`src/rtl/lsu_pkg.sv`:
```
// Shared types for the LSU bus controller: FSM states, access-size codes, load-unit control layout.
package lsu_pkg;

  localparam int unsigned XLEN   = 32;
  localparam int unsigned STRB_W = XLEN / 8;

  typedef enum logic [1:0] {
    ST_IDLE = 2'd0,
    ST_ADDR = 2'd1,
    ST_DATA = 2'd2
  } lsu_state_e;

  localparam logic [1:0] SZ_BYTE = 2'b00;
  localparam logic [1:0] SZ_HALF = 2'b01;
  localparam logic [1:0] SZ_WORD = 2'b10;

  // Handed to the load unit alongside the raw read word for lane select and extension.
  typedef struct packed {
    logic       is_unsigned;
    logic [1:0] size;
    logic [1:0] offset;
  } lu_ctrl_t;

  localparam int unsigned LU_CTRL_W = $bits(lu_ctrl_t);

  // Size code 2'b11 is treated as a word access.
  function automatic logic is_misaligned(input logic [1:0] size, input logic [1:0] offset);
    return ((size == SZ_HALF) && offset[0]) || ((size >= SZ_WORD) && (offset != 2'b00));
  endfunction

endpackage

```
`src/rtl/lsu_strb_gen.sv`:
```
// Byte-lane strobe generation and store-data lane replication for a sub-word access.
module lsu_strb_gen
  import lsu_pkg::*;
(
  input  logic [1:0]        size,
  input  logic [1:0]        offset,
  input  logic [XLEN-1:0]   data,
  output logic [STRB_W-1:0] strb,
  output logic [XLEN-1:0]   data_rep
);

  always_comb begin
    strb     = '0;
    data_rep = '0;
    case (size)
      SZ_BYTE: begin
        strb     = STRB_W'(4'b0001 << offset);
        data_rep = {4{data[7:0]}};
      end
      SZ_HALF: begin
        strb     = offset[1] ? 4'b1100 : 4'b0011;
        data_rep = {2{data[15:0]}};
      end
      default: begin
        strb     = 4'b1111;
        data_rep = data;
      end
    endcase
  end

endmodule

```
`src/rtl/lsu_bus_ctrl.sv`:
```
// Single-outstanding LSU to AHB-style bus controller with registered load-unit handoff.
// Optional bus wait timeout is compiled in when LSU_TIMEOUT_EN is defined.
module lsu_bus_ctrl
  import lsu_pkg::*;
#(
  parameter int unsigned TIMEOUT_CYCLES = 16
) (
  input  logic                 clk_in,
  input  logic                 rst_in,
  input  logic                 req_valid_in,
  input  logic                 req_we_in,
  input  logic [XLEN-1:0]      req_addr_in,
  input  logic [XLEN-1:0]      req_wdata_in,
  input  logic [1:0]           req_size_in,
  input  logic                 req_unsigned_in,
  output logic [XLEN-1:0]      ahb_addr_out,
  output logic [XLEN-1:0]      ahb_wdata_out,
  output logic [STRB_W-1:0]    ahb_strb_out,
  output logic                 ahb_write_out,
  output logic                 ahb_trans_out,
  input  logic                 ahb_ready_in,
  input  logic                 ahb_resp_in,
  input  logic [XLEN-1:0]      ahb_rdata_in,
  output logic [XLEN-1:0]      lu_data_out,
  output logic [LU_CTRL_W-1:0] lu_ctrl_out,
  output logic                 lu_valid_out,
  output logic                 stall_out,
  output logic                 misaligned_out,
  output logic                 bus_err_out
);

  lsu_state_e state, state_nxt;

  logic                misaligned_c, accept_c, timeout_c;
  logic [STRB_W-1:0]   strb_c;
  logic [XLEN-1:0]     wdata_c;

  logic [XLEN-1:0]     addr_d, wdata_d, data_d;
  logic [STRB_W-1:0]   strb_d;
  logic                write_d, trans_d, lu_valid_d, mis_d, bus_err_d;
  lu_ctrl_t            ctrl_d;

  lsu_strb_gen u_strb_gen (
    .size     (req_size_in),
    .offset   (req_addr_in[1:0]),
    .data     (req_wdata_in),
    .strb     (strb_c),
    .data_rep (wdata_c)
  );

  assign misaligned_c = is_misaligned(req_size_in, req_addr_in[1:0]);
  assign accept_c     = (state == ST_IDLE) && req_valid_in && !misaligned_c;

`ifdef LSU_TIMEOUT_EN
  localparam int unsigned CNT_W = $clog2(TIMEOUT_CYCLES + 1);

  logic [CNT_W-1:0] wait_cnt;
  logic             waiting_c;

  assign waiting_c = (state != ST_IDLE) && !ahb_ready_in;
  assign timeout_c = waiting_c && (wait_cnt == CNT_W'(TIMEOUT_CYCLES - 1));

  // Counts slave wait cycles across both bus phases of one transfer.
  always_ff @(posedge clk_in) begin
    if (rst_in || accept_c) begin
      wait_cnt <= '0;
    end else if (waiting_c) begin
      wait_cnt <= wait_cnt + CNT_W'(1);
    end
  end
`else
  logic unused_timeout_cfg;

  assign timeout_c          = 1'b0;
  assign unused_timeout_cfg = ^32'(TIMEOUT_CYCLES);
`endif

  always_ff @(posedge clk_in) begin
    if (rst_in) begin
      state <= ST_IDLE;
    end else begin
      state <= state_nxt;
    end
  end

  always_comb begin
    state_nxt = state;
    case (state)
      ST_IDLE: if (accept_c) state_nxt = ST_ADDR;
      ST_ADDR: begin
        if (ahb_ready_in)   state_nxt = ST_DATA;
        else if (timeout_c) state_nxt = ST_IDLE;
      end
      ST_DATA: if (ahb_ready_in || timeout_c) state_nxt = ST_IDLE;
      default: state_nxt = ST_IDLE;
    endcase
  end

  // Next values for the registered outputs; bus fields hold until the next accepted request.
  always_comb begin
    addr_d     = ahb_addr_out;
    wdata_d    = ahb_wdata_out;
    strb_d     = ahb_strb_out;
    write_d    = ahb_write_out;
    trans_d    = (state_nxt == ST_ADDR);
    data_d     = lu_data_out;
    ctrl_d     = lu_ctrl_t'(lu_ctrl_out);
    lu_valid_d = 1'b0;
    mis_d      = 1'b0;
    bus_err_d  = 1'b0;

    if (accept_c) begin
      addr_d  = {req_addr_in[XLEN-1:2], 2'b00};
      wdata_d = wdata_c;
      strb_d  = strb_c;
      write_d = req_we_in;
      ctrl_d  = '{is_unsigned: req_unsigned_in, size: req_size_in, offset: req_addr_in[1:0]};
    end

    if ((state == ST_IDLE) && req_valid_in && misaligned_c) begin
      mis_d = 1'b1;
    end

    if ((state == ST_DATA) && ahb_ready_in) begin
      if (!ahb_resp_in) begin
        bus_err_d = 1'b1;
      end else if (!ahb_write_out) begin
        lu_valid_d = 1'b1;
        data_d     = ahb_rdata_in;
      end
    end

    if (timeout_c) begin
      bus_err_d = 1'b1;
    end
  end

  always_ff @(posedge clk_in) begin
    if (rst_in) begin
      ahb_addr_out   <= '0;
      ahb_wdata_out  <= '0;
      ahb_strb_out   <= '0;
      ahb_write_out  <= 1'b0;
      ahb_trans_out  <= 1'b0;
      lu_data_out    <= '0;
      lu_ctrl_out    <= '0;
      lu_valid_out   <= 1'b0;
      misaligned_out <= 1'b0;
      bus_err_out    <= 1'b0;
    end else begin
      ahb_addr_out   <= addr_d;
      ahb_wdata_out  <= wdata_d;
      ahb_strb_out   <= strb_d;
      ahb_write_out  <= write_d;
      ahb_trans_out  <= trans_d;
      lu_data_out    <= data_d;
      lu_ctrl_out    <= ctrl_d;
      lu_valid_out   <= lu_valid_d;
      misaligned_out <= mis_d;
      bus_err_out    <= bus_err_d;
    end
  end

  // Pipeline hold is combinational so the accepting cycle already stalls.
  assign stall_out = !rst_in && (accept_c || (state == ST_ADDR) ||
                                 ((state == ST_DATA) && !ahb_ready_in));

endmodule
```
`config.mk`:
```
export PLATFORM = ihp-sg13g2
export DESIGN_NAME = lsu_bus_ctrl
export DESIGN_NICKNAME = d
export VERILOG_FILES = /design/src/rtl/lsu_pkg.sv /design/src/rtl/lsu_strb_gen.sv /design/src/rtl/lsu_bus_ctrl.sv
export SDC_FILE = /design/constraint.sdc
export NUM_CORES = 1
export LEC_CHECK = 0
export BUFFER_PORTS_ARGS = -buffer_cell sg13g2_buf_2
export CORE_AREA = 24 24 129 235
export CTS_CLUSTER_DIAMETER = 40
export CTS_CLUSTER_SIZE = 4
export DETAILED_ROUTE_END_ITERATION = 8
export DIE_AREA = 0 0 153 259
export PLACE_DENSITY = 0.86
export SYNTH_ARGS = -nofsm -noshare
export SYNTH_HDL_FRONTEND = slang
export SYNTH_SLANG_ARGS = --single-unit
```
`constraint.sdc`:
```
create_clock -name clk_in -period 1.1 [get_ports clk_in]
set_clock_uncertainty 0.1 [all_clocks]
set_input_delay 0.22 -clock clk_in [delete_from_list [all_inputs] [get_ports clk_in]]
set_output_delay 0.22 -clock clk_in [all_outputs]
set_load 0.05 [all_outputs]
```
`ihp-sg13g2_excerpts/config.mk`:
```
# From ihp-sg13g2/config.mk (excerpt)
# A value set with ?= is a default, which the design's own settings replace.
export DONT_USE_CELLS += \
sg13g2_lgcp_1 \
sg13g2_sighold \
sg13g2_slgcp_1 \
sg13g2_dfrbp_2
export MIN_ROUTING_LAYER    ?= Metal2
export MAX_ROUTING_LAYER    ?= Metal5
```
`ihp-sg13g2_excerpts/tech.lef`:
```
# From ihp-sg13g2/lef/sg13g2_tech.lef (excerpt)
LAYER Metal1
  TYPE ROUTING ;
  DIRECTION HORIZONTAL ;
  PITCH 0.42 ;
  WIDTH 0.16 ;
END Metal1
LAYER Metal2
  TYPE ROUTING ;
  DIRECTION VERTICAL ;
  PITCH 0.48 ;
  WIDTH 0.20 ;
END Metal2
LAYER Metal3
  TYPE ROUTING ;
  DIRECTION HORIZONTAL ;
  PITCH 0.42 ;
  WIDTH 0.20 ;
END Metal3
LAYER Metal4
  TYPE ROUTING ;
  DIRECTION VERTICAL ;
  PITCH 0.48 ;
  WIDTH 0.20 ;
END Metal4
LAYER Metal5
  TYPE ROUTING ;
  DIRECTION HORIZONTAL ;
  PITCH 0.42 ;
  WIDTH 0.20 ;
END Metal5
# From ihp-sg13g2/lef/sg13g2_stdcell.lef (excerpt)
SITE CoreSite
  CLASS CORE ;
  SIZE 0.48 BY 3.78 ;
END CoreSite
```
`ihp-sg13g2_excerpts/setRC.tcl`:
```
# From ihp-sg13g2/setRC.tcl (excerpt)
# kohm/um and pF/um, for estimates until the routed wires are extracted.
set_layer_rc -layer Metal2 -resistance 2.53519E-03 -capacitance 1.69121E-04
set_layer_rc -layer Metal3 -resistance 1.54329E-03 -capacitance 1.82832E-04
set_layer_rc -layer Metal4 -resistance 6.31424E-04 -capacitance 1.66454E-04
set_layer_rc -layer Metal5 -resistance 6.84051E-04 -capacitance 8.57431E-05
set_wire_rc -signal -resistance 2.07259E-03 -capacitance 1.73072E-04
set_wire_rc -clock -resistance 2.48603E-03 -capacitance 1.44812E-04
```
`ihp-sg13g2_excerpts/cells.lib`:
```
/* Parts of the Liberty data used for synthesis and timing (excerpt, values as in the source).
   Cells: for some kinds of gate, the type with the most instances after synthesis. Some cells of
   the worst setup path after layout are included. Delay tables are given for some arcs of that
   path. Further tables are examples, with their first few index points only. Everything else is
   left out. */
/* ihp-sg13g2/lib/sg13g2_stdcell_typ_1p20V_25C.lib */
library (sg13g2_stdcell_typ_1p20V_25C) {
  delay_model : table_lookup;
  capacitive_load_unit (1,pf);
  leakage_power_unit : "1pW";
  time_unit : "1ns";
  voltage_unit : "1V";
  input_threshold_pct_fall : 50;
  input_threshold_pct_rise : 50;
  nom_temperature : 25;
  nom_voltage : 1.2;
  output_threshold_pct_fall : 50;
  output_threshold_pct_rise : 50;
  slew_lower_threshold_pct_fall : 20;
  slew_lower_threshold_pct_rise : 20;
  slew_upper_threshold_pct_fall : 80;
  slew_upper_threshold_pct_rise : 80;
  operating_conditions (sg13g2_stdcell_typ_1p20V_25C) {
    process : 1;
    temperature : 25;
    voltage : 1.2;
  }
  power_lut_template (POWER_7x7ds1) {
    variable_1 : input_transition_time;
    variable_2 : total_output_net_capacitance;
  }
  lu_table_template (TIMING_DELAY_7x7ds1) {
    variable_1 : input_net_transition;
    variable_2 : total_output_net_capacitance;
  }
  power_lut_template (passive_POWER_7x1ds1) {
    variable_1 : input_transition_time;
  }
  cell (sg13g2_a21oi_1) {
    area : 9.072;
    cell_leakage_power : 114.477;
    pin (Y) {
      direction : "output";
      function : "!((A1*A2)+B1)";
      max_capacitance : 0.3;
    }
    pin (A1) {
      direction : "input";
      capacitance : 0.00301392;
    }
    pin (A2) {
      direction : "input";
      capacitance : 0.00304949;
    }
    pin (B1) {
      direction : "input";
      capacitance : 0.00287829;
    }
  }
  cell (sg13g2_buf_2) {
    area : 9.072;
    pin (X) {
      direction : "output";
      function : "A";
      max_capacitance : 0.6;
      timing () {
        related_pin : "A";
        timing_sense : positive_unate;
        timing_type : combinational;
        cell_fall (TIMING_DELAY_7x7ds1) {
          index_1 ("0.0186, 0.0966, 0.174, 0.3294, 0.6408, 1.263, 2.5074");
          index_2 ("0.001, 0.0468, 0.078, 0.1296, 0.216, 0.36, 0.6");
          values ( \
            "0.0610477, 0.122568, 0.157706, 0.215185, 0.311077, 0.470558, 0.736255", \
            "0.0973287, 0.160149, 0.195372, 0.252816, 0.348678, 0.508213, 0.773823", \
            "0.121182, 0.185907, 0.221283, 0.278717, 0.374545, 0.533945, 0.799671", \
            "0.154834, 0.224317, 0.259635, 0.317004, 0.4127, 0.572011, 0.837483", \
            "0.200369, 0.278554, 0.314848, 0.371552, 0.466412, 0.625818, 0.890958", \
            "0.25536, 0.348347, 0.386094, 0.442896, 0.537948, 0.696205, 0.961124", \
            "0.323575, 0.436744, 0.478766, 0.539276, 0.635419, 0.794093, 1.05872" \
          );
        }
      }
    }
    pin (A) {
      direction : "input";
      capacitance : 0.00261926;
    }
  }
  cell (sg13g2_dfrbpq_1) {
    area : 48.9888;
    cell_leakage_power : 510.516;
    pin (Q) {
      direction : "output";
      function : "IQ";
      max_capacitance : 0.3;
    }
    pin (CLK) {
      direction : "input";
      capacitance : 0.00276968;
      internal_power () {
        rise_power (passive_POWER_7x1ds1) {
          index_1 ("0.0186, 0.0966, 0.174");
          values ( \
            "0.0110468, 0.0106605, 0.0106869" \
          );
        }
      }
    }
    pin (D) {
      direction : "input";
      capacitance : 0.00141962;
    }
    pin (RESET_B) {
      direction : "input";
      capacitance : 0.00508666;
    }
    ff (IQ,IQN) {
      clear : "RESET_B'";
      clocked_on : "CLK";
      next_state : "D";
    }
  }
  cell (sg13g2_nand2_1) {
    area : 7.2576;
    cell_leakage_power : 81.2456;
    pin (Y) {
      direction : "output";
      function : "!(A*B)";
      max_capacitance : 0.3;
      internal_power () {
        related_pin : "B";
        rise_power (POWER_7x7ds1) {
          index_1 ("0.0186, 0.0966, 0.174");
          index_2 ("0.001, 0.0234");
          values ( \
            "0.00191815, 0.00206323", \
            "0.00176814, 0.00192937", \
            "0.00188254, 0.00186873" \
          );
        }
      }
    }
    pin (A) {
      direction : "input";
      capacitance : 0.00288593;
    }
    pin (B) {
      direction : "input";
      capacitance : 0.00297812;
    }
  }
  cell (sg13g2_nand4_1) {
    area : 10.8864;
    pin (Y) {
      direction : "output";
      function : "!(A*B*C*D)";
      max_capacitance : 0.3;
      timing () {
        related_pin : "B";
        timing_sense : negative_unate;
        timing_type : combinational;
        cell_fall (TIMING_DELAY_7x7ds1) {
          index_1 ("0.0186, 0.0966, 0.174, 0.3294, 0.6408, 1.263, 2.5074");
          index_2 ("0.001, 0.0234, 0.039, 0.0648, 0.108, 0.18, 0.3");
          values ( \
            "0.0712232, 0.249198, 0.371532, 0.573904, 0.912287, 1.4768, 2.41725", \
            "0.0971045, 0.281225, 0.404159, 0.607289, 0.945852, 1.51009, 2.45048", \
            "0.115536, 0.311595, 0.435433, 0.638403, 0.97753, 1.54208, 2.48256", \
            "0.142168, 0.366828, 0.495835, 0.701153, 1.0408, 1.60588, 2.54714", \
            "0.179651, 0.458491, 0.602686, 0.821321, 1.16821, 1.73442, 2.67545", \
            "0.235331, 0.597597, 0.774187, 1.02576, 1.4034, 1.98936, 2.93715", \
            "0.322433, 0.80121, 1.02814, 1.34115, 1.78887, 2.44142, 3.4374" \
          );
        }
      }
    }
    pin (A) {
      direction : "input";
      capacitance : 0.00287103;
    }
    pin (B) {
      direction : "input";
      capacitance : 0.00301034;
    }
    pin (C) {
      direction : "input";
      capacitance : 0.00302907;
    }
    pin (D) {
      direction : "input";
      capacitance : 0.00299934;
    }
  }
  cell (sg13g2_nor2b_2) {
    area : 12.7008;
    pin (Y) {
      direction : "output";
      function : "!(A+!B_N)";
      max_capacitance : 0.6;
      timing () {
        related_pin : "A";
        timing_sense : negative_unate;
        timing_type : combinational;
        cell_rise (TIMING_DELAY_7x7ds1) {
          index_1 ("0.0186, 0.0966, 0.174, 0.3294, 0.6408, 1.263, 2.5074");
          index_2 ("0.001, 0.0468, 0.078, 0.1296, 0.216, 0.36, 0.6");
          values ( \
            "0.0307219, 0.166918, 0.257092, 0.405377, 0.653767, 1.06762, 1.75655", \
            "0.0513053, 0.202243, 0.292557, 0.441398, 0.690123, 1.10406, 1.79484", \
            "0.0617032, 0.235822, 0.327424, 0.476224, 0.724669, 1.13937, 1.82792", \
            "0.0761514, 0.293664, 0.394833, 0.548381, 0.797729, 1.21153, 1.90119", \
            "0.0947806, 0.380969, 0.505954, 0.681406, 0.944173, 1.36145, 2.05083", \
            "0.118572, 0.500238, 0.662401, 0.883606, 1.19224, 1.64553, 2.34493", \
            "0.148311, 0.654464, 0.874507, 1.16672, 1.56439, 2.11179, 2.89584" \
          );
        }
      }
    }
    pin (A) {
      direction : "input";
      capacitance : 0.00567165;
    }
    pin (B_N) {
      direction : "input";
      capacitance : 0.00268047;
    }
  }
}
```
# Cells and area after synthesis, for the excerpt's cell types
[synth_cells_by_type]
columns = ["cell_type", "count", "total_area_um2"]
rows = [
  ["nand2_1", 127, 921.7],
  ["dfrbpq_1", 109, 5339.8],
  ["a21oi_1", 52, 471.7],
  ["buf_2", 9, 81.6],
  ["nand4_1", 1, 10.9],
  ["types not in the excerpt (24)", 238, 2991.8],
  ["all cells", 536, 9817.6],
]

# Slew, load and delay along the final worst setup path
# Loads are pin plus wire capacitance. Wire resistance can move a delay away from a plain table lookup.
[layout_launch]
path_kind = "reg2out"
launch_clock_arrival_ns = 0.2992
[layout_path_arcs]
columns = ["cell_type", "pins", "edge_in_out", "wire_delay_in_ns", "input_slew_ns", "load_cap_pF", "arc_delay_ns"]
rows = [
  ["dfrbpq_2", "CLK to Q", "rise to fall", 0.0000, 0.0314, 0.0157, 0.1929],
  ["nor2b_2", "A to Y", "fall to rise", 0.0001, 0.0369, 0.0116, 0.0679],
  ["nand4_1", "B to Y", "rise to fall", 0.0002, 0.0658, 0.0089, 0.1509],
  ["buf_2", "A to X", "fall to fall", 0.0001, 0.1451, 0.0089, 0.1233],
  ["a21oi_2", "A1 to Y", "fall to rise", 0.0000, 0.0310, 0.0096, 0.0724],
  ["buf_8", "A to X", "rise to rise", 0.0001, 0.0749, 0.0564, 0.1044],
]
[layout_path_end]
t_arrival_ns = 1.0130
required_ns = 0.7800
slack_ns = -0.2330

==> impl_metrics.toml <==
[power_and_ir_drop]
p_sw_uw = 2200
p_int_uw = 8728
p_seq_share_pct = 51.6
powerDensity_nw_per_um2 = 639.9
clock_power_share_pct = 32.4
sw_frac_of_total_pct = 20.13
power.leakage_uw = 0.4945
peakVddDrop_mv = 9.304
combPwrFrac_pct = 16.0

[synthesis]
syn_area_sq_um = 9818
yosysSeqAreaShare_pct = 54.39
ys.warnings.count = 1
ys_ff_latch = 109
synth_cell_types = 29
synth.avg_cell_area_sq_um = 18.32
syn_inst = 536

[sta]
max_freq_ghz = 0.7502
finalCritPeriodShare_pct = 121.2
drv_fanout = 1
tightest_slew_ns = 0.2434
rsz0062_at_grt = "yes"
min_period_ns = 1.333
setup_viol = 99
hold_violations = 0
slew_headroom_pct = 90.29
finalWorstSetupSlack_ns = -0.2330
slew_violations = 0

[drt]
dr.pass1.iters = 4
via_per_inst = 5.468
post_drt_wl_per_cell_um = 31.96
metal2_length_um = 18370
metal4WireLength_um = 1954
drtAntennaViolNets = 0
drt_drc_violations_left = 0
wl_metal3_um = 12730
drtIter0Drc = 401
totalWireLength_um = 33050
vias = 5654

[layout]
layout.nets = 1126
layout_common_cells = "229 x buf_2, 144 x nand2_2, 109 x tiehi"
final_common_cell = "buf_2"
diodes = 0
drive_gt1_share_pct = 55.71
areaGrowthSynthToFinish_pct = 73.96
final-instance-count-excl-fill = 1034
final_area_sq_um = 17080

[clock_tree]
cts_tree = "built"
cts-root-buf = "buf_8"
cts_buffers = 17
clkLatencyLatePin_ns = 0.30
clock_path_buffers = 2
htreeDepth = 4
path_clk_slew_ns = 0.03
cts_sinks = 109

[worst_setup_path]
cp-start-kind = "register"
required_ns = 0.78
critPathKind = "register to primary output"
crit_arrival_ns = 1.01
worst-r2r-cell-count = 8
critical_path.endpoint = "stall_out"
crit_start = "state[1]"
r2r_setup_slack_ns = -0.11
cp-end-kind = "primary output"
critPathMaxFanout = 4
regToRegEndpoint = "lu_data_out[4]"
r2r-start = "state[1]"

[status]
violations = "fanout limit, setup timing"
status = "finished with violations"

[die]
die_h_um = 259
initial_core_util_pct = 45.13
core-area_sq_um = 21750
tap_cells = 0
die_area_sq_um = 39630
row_count = 55
io_pins = 216
die_x_um = 153

[placement]
gp_congestion = 0.5643
detailed_place_hpwl_um = 20600
io_buffers = 213
place_inst = 907
post_dp_cell_area_sq_um = 13030

[global_routing]
grt_antenna_before_repair = 0
grt_pass1_vias = 5485
grt_usage_pct = 9.982
grt-ovfl-total = 0
grt_pass1_wl_um = 42770
grt_max_degree = 17

[hold_path]
hold_path.class = "input pin to register"
hold_start = "req_wdata_in[6]"

[run]
cap_violations = 0
-- cell type report --
type / instances / area [sq um]
Clock inverter: 3 / 16.33
Timing Repair Buffer: 401 / 5554
Tie cell: 111 / 805.6
Multi-Input combinational cell: 374 / 4483
Fill cell: 760 / 4676
Inverter: 7 / 39.92
Clock buffer: 29 / 836.4
Sequential cell: 109 / 5343
-- worst min path at each step --
stage / slack (ns) / endpoint / depth (start not counted)
floorplan: 0.18 / bus_err_out / 1
global placement: 0.18 / lu_data_out[1] / 2
detailed placement: 0.19 / lu_ctrl_out[3] / 2
CTS: 0.002 / lu_valid_out / 3
global route: 0.003 / ahb_wdata_out[6] / 3
finish: 0.03 / ahb_wdata_out[6] / 3
-- registers in the layout, summed over array words and instances (netlist names) --
signal          cells
ahb_addr_out       30
ahb_strb_out        4
ahb_wdata_out      32
ahb_write_out       1
bus_err_out         1
lu_ctrl_out         5
lu_data_out        32
lu_valid_out        1
misaligned_out      1
state               2
-- logic make-up (layout without fill, tap and decap cells) --
| kind of cell | Yosys count | after routing | synth area share [%] |
|---|---|---|---|
| and+or+nand+nor | 243 | 243 | 20.24 |
| DFF | 109 | 109 | 54.39 |
| AOI/OAI and AO/OA | 99 | 99 | 11.49 |
| buffers and inverters | 51 | 440 | 7.818 |
| muxes | 32 | 32 | 5.914 |
| other | 2 | 111 | 0.1478 |
-- layer usage --
metal,up-vias,track usage (%),part of all wire (%)
Metal2,2680,27.25,56
Metal5,-,0,0
Metal1,2719,-,-
Metal4,0,0.2329,5.9
Metal3,255,14.12,39
-- worst max-delay path: stages, from the launching register on --
cell	delay [ns]
dfrbpq_2	0.19
nor2b_2	0.07
nand4_1	0.15
buf_2	0.12
a21oi_2	0.07
buf_8	0.10
-- cell usage after synthesis (all sizes together) --
cell      n  area share [%]
and3      1            0.13
dfrbpq  109              54
o21ai     2            0.18
nor4      1            0.11
nand3b    1            0.13
nand3     1           0.092
tielo     1           0.074
tiehi     1           0.074
nand2   166              14
nor3     20             1.8
and4      1            0.15
nand2b    4            0.37
mux2     32             5.9
a21oi    92              11
buf      44             7.4
nand4     1            0.11
a221oi    1            0.15
a22oi     4            0.44
or2       1           0.092
nor2b     3            0.28
inv       7            0.39
nor2     43             3.2
-- power groups by stage --
stage	Combinational, uW	Clock (uW)	Sequential, uW
after floorplan	527	0	5930
after global placement	1180	0	5670
after detailed placement	1190	0	5680
after CTS	1460	3550	5630
after global routing	1840	3730	5650
final	1740	3540	5640
-- what timing repair did --
item / 4_1_cts / 5_1_grt
resized for setup: 95 / 180
endpoints found under the hold margin: 65 / 2
setup buffers: 45 / 20
hold buffers: 65 / 2
endpoints found under the setup margin: 77 / 98
pin swaps: 23 / 90
-- through the flow --
stage / hold WS (ns) / setup WS, ns / setup TNS, ns / util [%] / total power [uW]
floorplan: 0.1781 / -0.2163 / -3.116 / - / 6453
global placement: 0.1833 / -0.1913 / -10.90 / 59.92 / 6851
detailed placement: 0.1875 / -0.1927 / -12.58 / 59.92 / 6870
CTS: 0.002063 / -0.2229 / -4.659 / 71.76 / 10640
global route: 0.003212 / -0.3072 / -13.21 / 78.51 / 11220
finish: 0.03169 / -0.2330 / -6.384 / 78.51 / 10930
No activity file was read; power rests on OpenSTA's default activity.
